[src/rtl/elev_call_dispatcher.sv]
// Elevator call dispatcher: latches floor calls and picks the next target using a sweep.
// Optional door over-time reporting is enabled by defining DISPATCH_OVERTIME_EN.
module elev_call_dispatcher #(
    parameter int DOOR_HOLD = 4,
    parameter int OT_LIMIT  = 16
) (
    input  logic       clk,
    input  logic       reset,
    input  logic [7:0] call_btn,
    input  logic [7:0] current_floor,
    input  logic       complete,
    input  logic       door_block,
    output logic [7:0] request_floor,
    output logic [7:0] pending,
    output logic       door_open,
    output logic       over_time,
    output logic       sweep_up,
    output logic       busy
);

    localparam int CW = $clog2(OT_LIMIT + 1);
    localparam logic [CW-1:0] HOLD_LAST = CW'(DOOR_HOLD - 1);
    localparam logic [CW-1:0] OT_MAX = CW'(OT_LIMIT);

    typedef enum logic [1:0] {
        IDLE,
        SELECT,
        MOVE,
        DOOR
    } state_t;

    state_t state, state_nxt;

    logic [CW-1:0] cnt, cnt_nxt;
    logic [7:0] pending_nxt;
    logic [7:0] request_nxt;
    logic sweep_nxt;
    logic hold_door;
    logic cf_onehot;
    logic at_call;
    logic call_here;
    logic [7:0] below_mask, above_mask;
    logic [7:0] up_hits, dn_hits;
    logic [7:0] tgt;
    logic tgt_found;
    logic tgt_flip;

    function automatic logic [7:0] lowest_bit(input logic [7:0] v);
        lowest_bit = v & (~v + 8'd1);
    endfunction

    function automatic logic [7:0] highest_bit(input logic [7:0] v);
        logic [7:0] r;
        r = '0;
        for (int i = 0; i < 8; i++) begin
            if (v[i]) begin
                r = '0;
                r[i] = 1'b1;
            end
        end
        highest_bit = r;
    endfunction

`ifdef DISPATCH_OVERTIME_EN
    logic ot_q;

    assign hold_door = door_block;
    assign over_time = ot_q;

    always_ff @(posedge clk) begin
        if (reset) begin
            ot_q <= 1'b0;
        end else if (state_nxt != DOOR) begin
            ot_q <= 1'b0;
        end else if (state == DOOR && cnt_nxt == OT_MAX) begin
            ot_q <= 1'b1;
        end
    end
`else
    logic unused_door_block;

    assign unused_door_block = door_block;
    assign hold_door = 1'b0;
    assign over_time = 1'b0;
`endif

    assign cf_onehot = (current_floor != 8'd0)
                    && ((current_floor & (current_floor - 8'd1)) == 8'd0);
    assign at_call = |(pending & current_floor);
    assign call_here = |(call_btn & current_floor);

    // Nearest call in the sweep direction, else nearest behind us with a reversal.
    always_comb begin
        below_mask = current_floor - 8'd1;
        above_mask = ~(current_floor | below_mask);
        up_hits = pending & above_mask;
        dn_hits = pending & below_mask;
        tgt = 8'd0;
        tgt_found = 1'b0;
        tgt_flip = 1'b0;
        if (sweep_up) begin
            if (|up_hits) begin
                tgt = lowest_bit(up_hits);
                tgt_found = 1'b1;
            end else if (|dn_hits) begin
                tgt = highest_bit(dn_hits);
                tgt_found = 1'b1;
                tgt_flip = 1'b1;
            end
        end else begin
            if (|dn_hits) begin
                tgt = highest_bit(dn_hits);
                tgt_found = 1'b1;
            end else if (|up_hits) begin
                tgt = lowest_bit(up_hits);
                tgt_found = 1'b1;
                tgt_flip = 1'b1;
            end
        end
    end

    always_ff @(posedge clk) begin
        if (reset) begin
            state <= IDLE;
        end else begin
            state <= state_nxt;
        end
    end

    always_comb begin
        state_nxt = state;
        unique case (state)
            IDLE: begin
                if ((|pending) && cf_onehot) state_nxt = SELECT;
            end
            SELECT: begin
                if (at_call) state_nxt = DOOR;
                else if (tgt_found) state_nxt = MOVE;
                else state_nxt = IDLE;
            end
            MOVE: begin
                if (complete && current_floor == request_floor) state_nxt = DOOR;
            end
            DOOR: begin
                if (!call_here && cnt >= HOLD_LAST && !hold_door) begin
                    state_nxt = (|pending) ? SELECT : IDLE;
                end
            end
            default: state_nxt = IDLE;
        endcase
    end

    always_comb begin
        busy = (state != IDLE);
        door_open = (state == DOOR);
    end

    // In DOOR the current floor's bit is cleared every cycle so a press there is absorbed.
    always_comb begin
        pending_nxt = pending | call_btn;
        if (state == DOOR) begin
            pending_nxt = (pending | (call_btn & ~current_floor)) & ~current_floor;
        end else if (state_nxt == DOOR) begin
            pending_nxt = (pending & ~current_floor) | call_btn;
        end
    end

    always_comb begin
        cnt_nxt = '0;
        if (state == DOOR && state_nxt == DOOR && !call_here) begin
            cnt_nxt = (cnt == OT_MAX) ? cnt : cnt + CW'(1);
        end
    end

    always_comb begin
        request_nxt = request_floor;
        sweep_nxt = sweep_up;
        if (state == IDLE) begin
            request_nxt = current_floor;
        end else if (state == SELECT && state_nxt == MOVE) begin
            request_nxt = tgt;
            sweep_nxt = sweep_up ^ tgt_flip;
        end
    end

    always_ff @(posedge clk) begin
        if (reset) begin
            pending <= 8'd0;
            request_floor <= 8'h01;
            sweep_up <= 1'b1;
            cnt <= '0;
        end else begin
            pending <= pending_nxt;
            request_floor <= request_nxt;
            sweep_up <= sweep_nxt;
            cnt <= cnt_nxt;
        end
    end

endmodule

[config.mk]
export PLATFORM = asap7
export DESIGN_NAME = elev_call_dispatcher
export DESIGN_NICKNAME = d
export VERILOG_FILES = /design/src/rtl/elev_call_dispatcher.sv
export SDC_FILE = /design/constraint.sdc
export NUM_CORES = 1
export LEC_CHECK = 0
export CAP_MARGIN = 10
export CELL_PAD_IN_SITES_DETAIL_PLACEMENT = 1
export CELL_PAD_IN_SITES_GLOBAL_PLACEMENT = 1
export CORE_ASPECT_RATIO = 0.7
export CORE_MARGIN = 1
export CORE_UTILIZATION = 32
export CORNER = BC
export CTS_BUF_LIST = BUFx2_ASAP7_75t_R BUFx4_ASAP7_75t_R BUFx8_ASAP7_75t_R
export DETAILED_ROUTE_END_ITERATION = 6
export DONT_BUFFER_PORTS = 1
export PLACE_DENSITY_LB_ADDON = 0.3
export REMOVE_ABC_BUFFERS = 1
export SETUP_SLACK_MARGIN = 30.0
export SLEW_MARGIN = 20
export SYNTH_ARGS = -nofsm -noshare
export SYNTH_HDL_FRONTEND = slang
export SYNTH_SLANG_ARGS = --single-unit
[constraint.sdc]
# times in ps, capacitances in fF
create_clock -name clk -period 324 [get_ports clk]
set_input_delay 16.2 -clock clk [delete_from_list [all_inputs] [get_ports clk]]
set_output_delay 16.2 -clock clk [all_outputs]
set_load 10 [all_outputs]
==> metrics, run 1 <==
number of H-tree levels=1; fillcell total=approximately 570; maximum vdd ir drop=2000 uV; CTS root buf=BUFx4; CTS Buf Count=3; worst-path maximum fanout=13; global-route wire length before repair=approximately 1200 um; cell-internal power=187 uW; maximum number of pins on one net before global-route repair=18; count of unresolved DRC violations after routing=0; final count of hold timing violations=0; setup repair after global routing missed its margin=no; max_slew headroom=about three quarters; worst setup path category=reg2reg; minimum clock period after layout=277 ps; setup_tns=0 ps; Port Buffer Count=0; final wirelength=834 um; number of non-filler instances in the completed layout=335; number of vias per cell after detailed routing=7.38; global routing M4 resource utilization=under 10%; Primary FF master, synth=DFFHQNx1; Worst Path Buf+Inv=4; post-route ant nets=0; Worst Hold Depth=3; most frequent cell on the critical path=BUFx2; sequential-to-total area share from yosys stat=23.5%; Clock Sink Count=24; number of global-route vias before repair=between 2000 and 2500; DR iter-0 viols=47; Critical Path Max Stage Delay=a little over 60 ps; total power per unit cell area=8810 nW/um^2; worst setup skew after layout=between 2 and 2.5 ps; ports placed on the boundary=40; total chip power=288 uW; effective utilization at floorplan=33.1%; max-cap violations=0; Max Freq=around 3600 MHz; die area=136 sq um; cell count after synthesis=~260; Crit path required time=360 ps; Netlist Area Pre-Place=29.8 sq um; area share of the largest cell type after synthesis=23.5%; share of total power in sequential cells=43.0%; FFs w/ async S/R, synth=0%; Final Max Slew Viols=0; result of the run=finished, final reports clean; average instance area after synthesis=0.116 sq um; clock tree from TritonCTS=built; DIE HEIGHT=~10 um; path depth of the worst reg2reg path=10; antenna diode count=0; Congestion Overflow GR=0; most congested layer reported by global routing=M2; type of destination of the critical path=register; Global Route M2 Usage=between 10% and 20%; placed cells=304; total core area=90.1 sq um; combined global-route utilization of all metal layers=7.67%; Skew-Pair Late Insertion Delay=42 ps; unique cell type count in the Yosys netlist=40; FF/Latch Area=7.00 sq um; fraction of final layout cells with drive strength greater than 1=34.3%; routability cong.=around 0.54; net switching fraction of the power=35.3%; Synth Warn #=1; total number of cells along the worst setup path=10; Top Family by Delay on Critical Path=simple AND/OR/NAND/NOR gates; clock transition at the registers of the reported paths=21 ps; die width=13.5 um; Post-layout nets=298; number of synthesized register bits=24; final count of negative-setup-slack endpoints=0; worst hold path class=in2reg; detailed-placement wirelength estimate=around 580 um; Layout area overhead=9.77%; fraction of the cycle the final worst path needs=85.6%; top cells by area, synth=DFFHQNx1 23%, INVx1 6.7%, AO221x1 5.9%; cell-by-cell trace of the critical path=AND4x1 -> AND5x1 -> AND3x1 -> OR4x1 -> BUFx3 -> OAI21x1 -> AO221x1 -> BUFx2 -> INVx1 -> BUFx2; post-route design area=32.7 sq um; Clk network pwr share=22.4%; row count=29; worst slew pin tran=74.9 ps; average wire per standard cell=around 2.5 um; Critical Path AT=313 ps; critical path startpoint category=register; standard cell with the maximum stage delay on the critical path=DFFHQNx1; maximum root-to-sink buffer count=2; Synth area leader=DFFHQNx1; Logic pwr share=34.6%; total leakage power=0.0192 uW; placed inst area=30.4 sq um; Post-Route Utilization=36.4%; net switching power of the design=102 uW; global-route M3 utilization=13.1%; detailed-router iteration count before antenna repair=4; combined area of the multi-input logic cells=18.9 sq um; number of vias in the routed layout=2472
[power groups by stage]
stage                     Clock, uW  Combinational (uW)  Sequential (uW)
final                          64.6                99.7              124
after global routing           69.4                 103              125
after CTS                      66.3                99.7              124
after detailed placement          0                89.1              128
after global placement            0                88.9              128
after floorplan                   0                80.8              126
[cell families after synthesis]
family / after synthesis / synth area share (%)
xor gates and xnor gates: 15 / 8.11
AOI/OAI and AO/OA: 84 / 33.7
and+or+nand+nor: 65 / 21.2
adders and majority gates: 1 / 0.440
other: 1 / 0.147
DFF: 24 / 23.5
buffers and inverters: 68 / 13.0
[layout by cell type (no fill, tap or decap), types with 3 or more instances in the layout]
cell type  instances
AND2x2             6
AND3x1            13
AND4x1             3
AO21x1            13
AO221x1           12
AO32x1             3
AOI21x1            4
AOI22x1            6
BUFx2             27
BUFx3              7
BUFx4              3
DFFHQNx1          24
INVx1             46
NAND2x1            6
NOR2x1            12
OA211x2           10
OA21x2            15
OAI21x1           14
OR2x2              3
OR3x1             10
OR4x1              5
TIELOx1            4
XNOR2x2           10
XOR2x2             4
[flip-flops by register name, summed over array words and instances, names as in the netlist]
register,cells
pending,8
request_floor,8
state,2
cnt,5
sweep_up,1
[metrics by stage]
step	setup slack (ps)	hold WS, ps
final	46.8	2.29
after detailed placement	70.5	13.7
after global routing	38.4	1.05
after floorplan	42.1	10.9
after global placement	69.5	13.9
after CTS	50.1	0.598
[final timing paths]
| path | from | endpoint | slack [ps] |
|---|---|---|---|
| worst max-delay path | pending[1] | pending[7] | 47 |
| worst min-delay path | current_floor[0] | request_floor[1] | 2 |
| worst max register to register | pending[1] | pending[7] | 47 |
| worst min register to register | cnt[0] | cnt[0] | 47 |
[Yosys cell counts, types with 2 or more instances]
cell type,instances
AND3x1,13
BUFx3,8
DFFHQNx1,24
OR4x1,5
AOI21x1,4
AND4x1,3
AO32x1,3
OR3x1,10
OA211x2,10
BUFx2,12
AO221x1,12
AOI22x1,6
BUFx6f,2
OAI21x1,14
OA21x2,15
AND2x2,6
NAND2x1,6
INVx1,46
AO21x1,13
OR2x2,3
XNOR2x2,10
NOR2x1,12
XOR2x2,4
[worst reg2reg max path, delay by kind of cell (launching register included)]
family | cells | stage delay, ps
AND/OR/NAND/NOR | 4 | 112
buffers and inverters | 4 | 63
flip-flops | 1 | 60
AO/OA/AOI/OAI | 2 | 37
[cell type report]
type | count | area share [%]
Clock buffer | 3 | 0.935
Clock inverter | 1 | 0.223
Inverter | 46 | 6.14
Multi-Input combinational cell | 165 | 57.7
Sequential cell | 24 | 21.4
Tap cell | 58 | 5.16
Tie cell | 4 | 0.534
Timing Repair Buffer | 34 | 7.88
[metal layers]
metal	up-vias	wire length (um)
M7	-	0
M6	0	0
M5	0	29
M4	26	88
M3	156	340
M2	1360	376
M1	930	-
[what timing repair did]
item | CTS | global route
hold endpoints to repair | 18 | 0
resized for setup | 0 | 0
hold buffers | 27 | 0
setup buffers | 0 | 0
(Power assumes the default switching activity.)
==> run 2: changes to the inputs <==
--- a/config.mk
+++ b/config.mk
@@ -13,8 +13,10 @@
 export CORE_UTILIZATION = 32
 export CORNER = BC
 export CTS_BUF_LIST = BUFx2_ASAP7_75t_R BUFx4_ASAP7_75t_R BUFx8_ASAP7_75t_R
+export CTS_CLUSTER_DIAMETER = 8
 export DETAILED_ROUTE_END_ITERATION = 6
 export DONT_BUFFER_PORTS = 1
+export MAX_ROUTING_LAYER = M5
 export PLACE_DENSITY_LB_ADDON = 0.3
 export REMOVE_ABC_BUFFERS = 1
 export SETUP_SLACK_MARGIN = 30.0
==> run 2 against run 1 <==
  * Critical path depth stayed put
  * Sequential power hardly changed
  * Clock skew is 0.39 ps lower
  * Final cell count stayed put
  * Core utilization stayed put
  * Hold slack worse by 0.60 ps
  * Wire length is 2.2% higher
  * Global-route usage is 2.4 points higher
  * Sequential share of layout area stayed put
  * Final area stayed put
  * Clock power is 0.9% higher
  * Highest routed layer unchanged
  * Via count is 0.89% higher
  * Largest cell class unchanged
==> metrics, run 2 (synthesis results as in run 1) <==
result of the run=finished, final reports clean; maximum root-to-sink buffer count=2; final wirelength=852 um; Critical Path AT=313 ps; clock transition at the registers of the reported paths=22 ps; critical path startpoint category=register; Critical Path Max Stage Delay=60 ps; DIE HEIGHT=10.1 um; placed cells=304; detailed-router iteration count before antenna repair=4; total core area=90.1 sq um; fraction of final layout cells with drive strength greater than 1=between 30% and 40%; DR iter-0 viols=55; combined global-route utilization of all metal layers=10.1%; source of the critical timing path=pending[1]; count of unresolved DRC violations after routing=0; Reg-to-Reg Start=pending[1]; worst hold path class=in2reg; Port Buffer Count=0; most frequent standard cell in the layout excluding fill and tap cells=INVx1; worst slew pin tran=75.1 ps; post-route ant nets=0; maximum number of pins on one net before global-route repair=18; worst hold start=current_floor[0]; setup_tns=0 ps; fraction of the cycle the final worst path needs=a little under nine tenths; fillcell total=~590; Layout area overhead=9.77%; row count=29; die width=13.5 um; setup repair after global routing missed its margin=no; most frequent cell on the critical path=BUFx2; die area=136 sq um; minimum clock period after layout=roughly 280 ps; Final Max Slew Viols=0; routability cong.=0.596; antenna diode count=0; Congestion Overflow GR=0; worst setup path category=reg2reg; commonest cells after routing, fill and taps aside=46 x INVx1, 27 x BUFx2, 24 x DFFHQNx1; Max Freq=3600 MHz; final count of negative-setup-slack endpoints=0; number of non-filler instances in the completed layout=335; Worst Path Buf+Inv=4; max_slew headroom=between 70% and 80%; Skew-Pair Late Insertion Delay=between 40 and 50 ps; standard cell with the maximum stage delay on the critical path=DFFHQNx1; total power per unit cell area=8830 nW/um^2; clock tree from TritonCTS=built; worst setup skew after layout=2.05 ps; CTS root buf=BUFx4; Clock Sink Count=24; effective utilization at floorplan=33.1%; type of destination of the critical path=register; number of vias in the routed layout=2494; max-cap violations=0; average wire per standard cell=2.54 um; final count of hold timing violations=0; number of global-route vias before repair=2280; global-route wire length before repair=1260 um; Top Family by Delay on Critical Path=simple AND/OR/NAND/NOR gates; maximum vdd ir drop=~2100 uV; number of H-tree levels=1; total leakage power=around 0.019 uW; CTS Buf Count=3; Crit path required time=360 ps; Post-layout nets=~300; cell-by-cell trace of the critical path=AND4x1 -> AND5x1 -> AND3x1 -> OR4x1 -> BUFx3 -> OAI21x1 -> AO221x1 -> BUFx2 -> INVx1 -> BUFx2; ports placed on the boundary=40; detailed-placement wirelength estimate=583 um; top flop regs=pending: 8 flops, request_floor: 8 flops, cnt: 5 flops; worst-path maximum fanout=13; combined area of the multi-input logic cells=18.9 sq um; number of vias per cell after detailed routing=7.44; FF/Latch Area=7.00 sq um
-- run 2: stage by stage --
| stage | hold slack [ps] | setup WS, ps | cell area (sq um) | power (uW) | util [%] |
|---|---|---|---|---|---|
| global route | 1.18 | 37.7 | 32.7 | 297 | 36.4 |
| finish | 1.69 | 46.2 | 32.7 | 289 | 36.4 |
| CTS | 0.0174 | 49.3 | 32.7 | 290 | 36.3 |
| detailed placement | 13.9 | 69.8 | 30.4 | 217 | 33.8 |
| global placement | 13.9 | 69.5 | 30.4 | 217 | 33.8 |
| floorplan | 10.9 | 42.1 | 28.1 | 207 | - |
-- run 2: final timing paths --
| check | to | slack [ps] | depth (start not counted) |
|---|---|---|---|
| setup / recovery | pending[4] | 46 | 10 |
| hold / removal | request_floor[1] | 2 | 3 |
| setup reg to reg | pending[4] | 46 | 10 |
| hold reg to reg | cnt[0] | 47 | 1 |
-- run 2: worst min-delay path: stages --
cell and delay, ps:
AND3x1 11, AO21x1 13, OA21x2 16
-- run 2: layout make-up --
cell class              count  area share, %
well taps                  58           5.16
flip-flops and latches     24           21.4
inverters                  46           6.14
tie cells                   4          0.534
clock buffers               3          0.935
multi-input cells         165           57.7
repair buffers             34           7.88
clock inverters             1          0.223
-- run 2: report_power, final --
group	leakage (uW)	switching, uW	internal (uW)
Clock	0.000277	41.0	24.2
Combinational	0.0151	52.8	47.0
Sequential	0.00375	8.71	115
-- run 2: routing by layer --
| layer | routed length (um) | share of wire (%) | vias up | GRT usage, % |
|---|---|---|---|---|
| M2 | 380 | 45 | 1389 | 19.1 |
| M7 | 0 | 0 | - | - |
| M3 | 349 | 41 | 151 | 13.3 |
| M1 | - | - | 930 | - |
| M6 | 0 | 0 | 0 | - |
| M5 | 34 | 4.0 | 0 | 1.87 |
| M4 | 88 | 10 | 24 | 3.54 |
-- run 2: what timing repair did --
item,4_1_cts,5_1_grt
hold buffers,26,1
setup buffers,0,0
gates resized for setup,0,0
hold endpoints to repair,18,1
==> run 3: changes to the inputs <==
--- a/config.mk
+++ b/config.mk
@@ -5,6 +5,7 @@
 export SDC_FILE = /design/constraint.sdc
 export NUM_CORES = 1
 export LEC_CHECK = 0
+export BUFFER_PORTS_ARGS = -buffer_cell BUFx2_ASAP7_75t_R
 export CAP_MARGIN = 10
 export CELL_PAD_IN_SITES_DETAIL_PLACEMENT = 1
 export CELL_PAD_IN_SITES_GLOBAL_PLACEMENT = 1
@@ -15,12 +16,10 @@
 export CTS_BUF_LIST = BUFx2_ASAP7_75t_R BUFx4_ASAP7_75t_R BUFx8_ASAP7_75t_R
 export CTS_CLUSTER_DIAMETER = 8
 export DETAILED_ROUTE_END_ITERATION = 6
-export DONT_BUFFER_PORTS = 1
 export MAX_ROUTING_LAYER = M5
 export PLACE_DENSITY_LB_ADDON = 0.3
 export REMOVE_ABC_BUFFERS = 1
 export SETUP_SLACK_MARGIN = 30.0
-export SLEW_MARGIN = 20
 export SYNTH_ARGS = -nofsm -noshare
 export SYNTH_HDL_FRONTEND = slang
 export SYNTH_SLANG_ARGS = --single-unit
==> run 3 against run 2 <==
  * Final area is 1.1% higher
  * Core utilization increased by 0.40 points
  * Fmax rose by 8.6%
  * Sequential power about the same
  * Register-to-register slack improved by 22 ps
  * Clock-buffer cell count stayed put
  * Non-clock buffer count grew 6
  * Final cell count up 1.8%
  * Largest power group unchanged
==> metrics, run 3 (synthesis results as in run 1) <==
M2 wire length=just under 400 um; minimum clock period after layout=~260 ps; number of global-route vias before repair=2247; Crit path required time=359 ps; most frequent standard cell in the layout excluding fill and tap cells=INVx1; setup_tns=0 ps; cell-internal power=187 uW; combined global-route utilization of all metal layers=9.12%; count of unresolved DRC violations after routing=0; detailed-placement wirelength estimate=586 um; highest routed metal layer=M5; Critical Path Max Stage Delay=approximately 61 ps; Worst Path Buf+Inv=2; Clk network pwr share=21.4%; Reg-to-Reg Start=pending[1]; DIE HEIGHT=between 10 and 15 um; max-cap violations=0; commonest cells after routing, fill and taps aside=46 x INVx1, 38 x BUFx2, 24 x DFFHQNx1; placed cells=around 340; fraction of the cycle the final worst path needs=78.9%; Congestion Overflow GR=0; Skew-Pair Late Insertion Delay=roughly 42 ps; setup repair after global routing missed its margin=no; # Post-CTS Setup Buffers=0; maximum vdd ir drop=between 2000 and 2500 uV; total leakage power=0.0193 uW; Post-layout nets=304; Port Buffer Count=37; Top Family by Delay on Critical Path=simple AND/OR/NAND/NOR gates; Layout area overhead=11.0%; detailed-router iteration count before antenna repair=4; row count=29; source of the critical timing path=pending[1]; clock transition at the registers of the reported paths=22 ps; number of vias per cell after detailed routing=a little over 7; die width=13.5 um; worst setup path category=reg2reg; die area=136 sq um; fraction of final layout cells with drive strength greater than 1=35.7%; worst-path maximum fanout=13; CTS Buf Count=3; placed inst area=around 33 sq um; DR iter-0 viols=61; Critical Path AT=291 ps; global-route wire length before repair=1180 um; Final Max Slew Viols=0; M4 layer wire length in the routed design=45 um; total core area=90.1 sq um; cell-by-cell trace of the critical path=AND4x1 -> AND5x1 -> AND3x1 -> OR4x1 -> BUFx3 -> OAI21x1 -> AO221x1 -> INVx1; Clock Sink Count=24; total power per unit cell area=8990 nW/um^2; top flop regs=pending: 8 flops, request_floor: 8 flops, cnt: 5 flops; routability cong.=0.583; maximum number of pins on one net before global-route repair=18; type of destination of the critical path=register; number of vias in the routed layout=2455; CTS root buf=BUFx4; worst hold start=call_btn[4]; net switching power of the design=111 uW; max_slew headroom=81.0%; net switching fraction of the power=37.3%; post-route design area=33.1 sq um; worst slew pin tran=~60 ps; post-route ant nets=0; critical path startpoint category=register; average wire per standard cell=2.28 um; maximum root-to-sink buffer count=2; final wirelength=776 um; final count of negative-setup-slack endpoints=0; result of the run=finished, final reports clean; Logic pwr share=36.9%; share of total power in sequential cells=41.7%; Max Freq=just under 4000 MHz; number of H-tree levels=1; M3 routed WL=323 um; number of non-filler instances in the completed layout=341; standard cell with the maximum stage delay on the critical path=DFFHQNx1; clock tree from TritonCTS=built; antenna diode count=0; effective utilization at floorplan=33.1%; worst hold path class=in2reg; final count of hold timing violations=0; worst setup skew after layout=between 2 and 3 ps; ports placed on the boundary=40
## run 3: changes by cell type in the layout (fill, tap and decap cells not counted)
| cell | before | now |
|---|---|---|
| BUFx3 | 7 | 2 |
| BUFx2 | 27 | 38 |
## run 3: timing repair
item,4_1_cts,5_1_grt
hold endpoints to repair,1,0
resized for setup,0,0
hold buffers,1,0
## run 3: metal layers
layer,vias to the layer above,global-route usage (%)
M1,942,-
M2,1377,18.8
M3,113,12.0
M4,23,1.92
M5,0,1.46
M6,0,-
M7,-,-
## run 3: power by group through the flow
stage	Combinational, uW	Clock (uW)	Sequential [uW]
floorplan	80.8	0	126
global placement	109	0	128
detailed placement	110	0	128
CTS	110	64.9	124
global route	114	68.1	125
finish	110	63.8	124
## run 3: through the flow
stage | util [%] | hold WS (ps) | worst slack [ps] | power [uW]
4_1_cts | 36.8 | 2.66 | 71.2 | 299
3_5_place_dp | 36.3 | 41.7 | 53.9 | 238
3_3_place_gp | 36.3 | 41.0 | 55.0 | 237
2_1_floorplan | - | 10.9 | 42.1 | 207
5_1_grt | 36.8 | 3.48 | 63.3 | 307
6_report | 36.8 | 3.31 | 68.2 | 298
## run 3: worst reg2reg max path, stage by stage, from the launching register on
cell and delay [ps]:
DFFHQNx1 61, AND4x1 28, AND5x1 36, AND3x1 23, OR4x1 25, BUFx3 32
OAI21x1 16, AO221x1 22, INVx1 7
## run 3: cell type report
class	instances	area, sq um
Fill cell	582	56.9
Multi-Input combinational cell	165	18.9
Sequential cell	24	7.00
Timing Repair Buffer	40	2.95
Inverter	46	2.01
Tap cell	58	1.69
Clock buffer	3	0.306
Tie cell	4	0.175
Clock inverter	1	0.0729
## run 3: path summary, 6_finish.rpt
check                                  end  slack (ps)  depth (start not counted)
worst max-delay path            pending[7]          68                          8
worst min register to register      cnt[0]          47                          1
worst min-delay path            pending[4]           3                          4
worst max register to register  pending[7]          68                          8
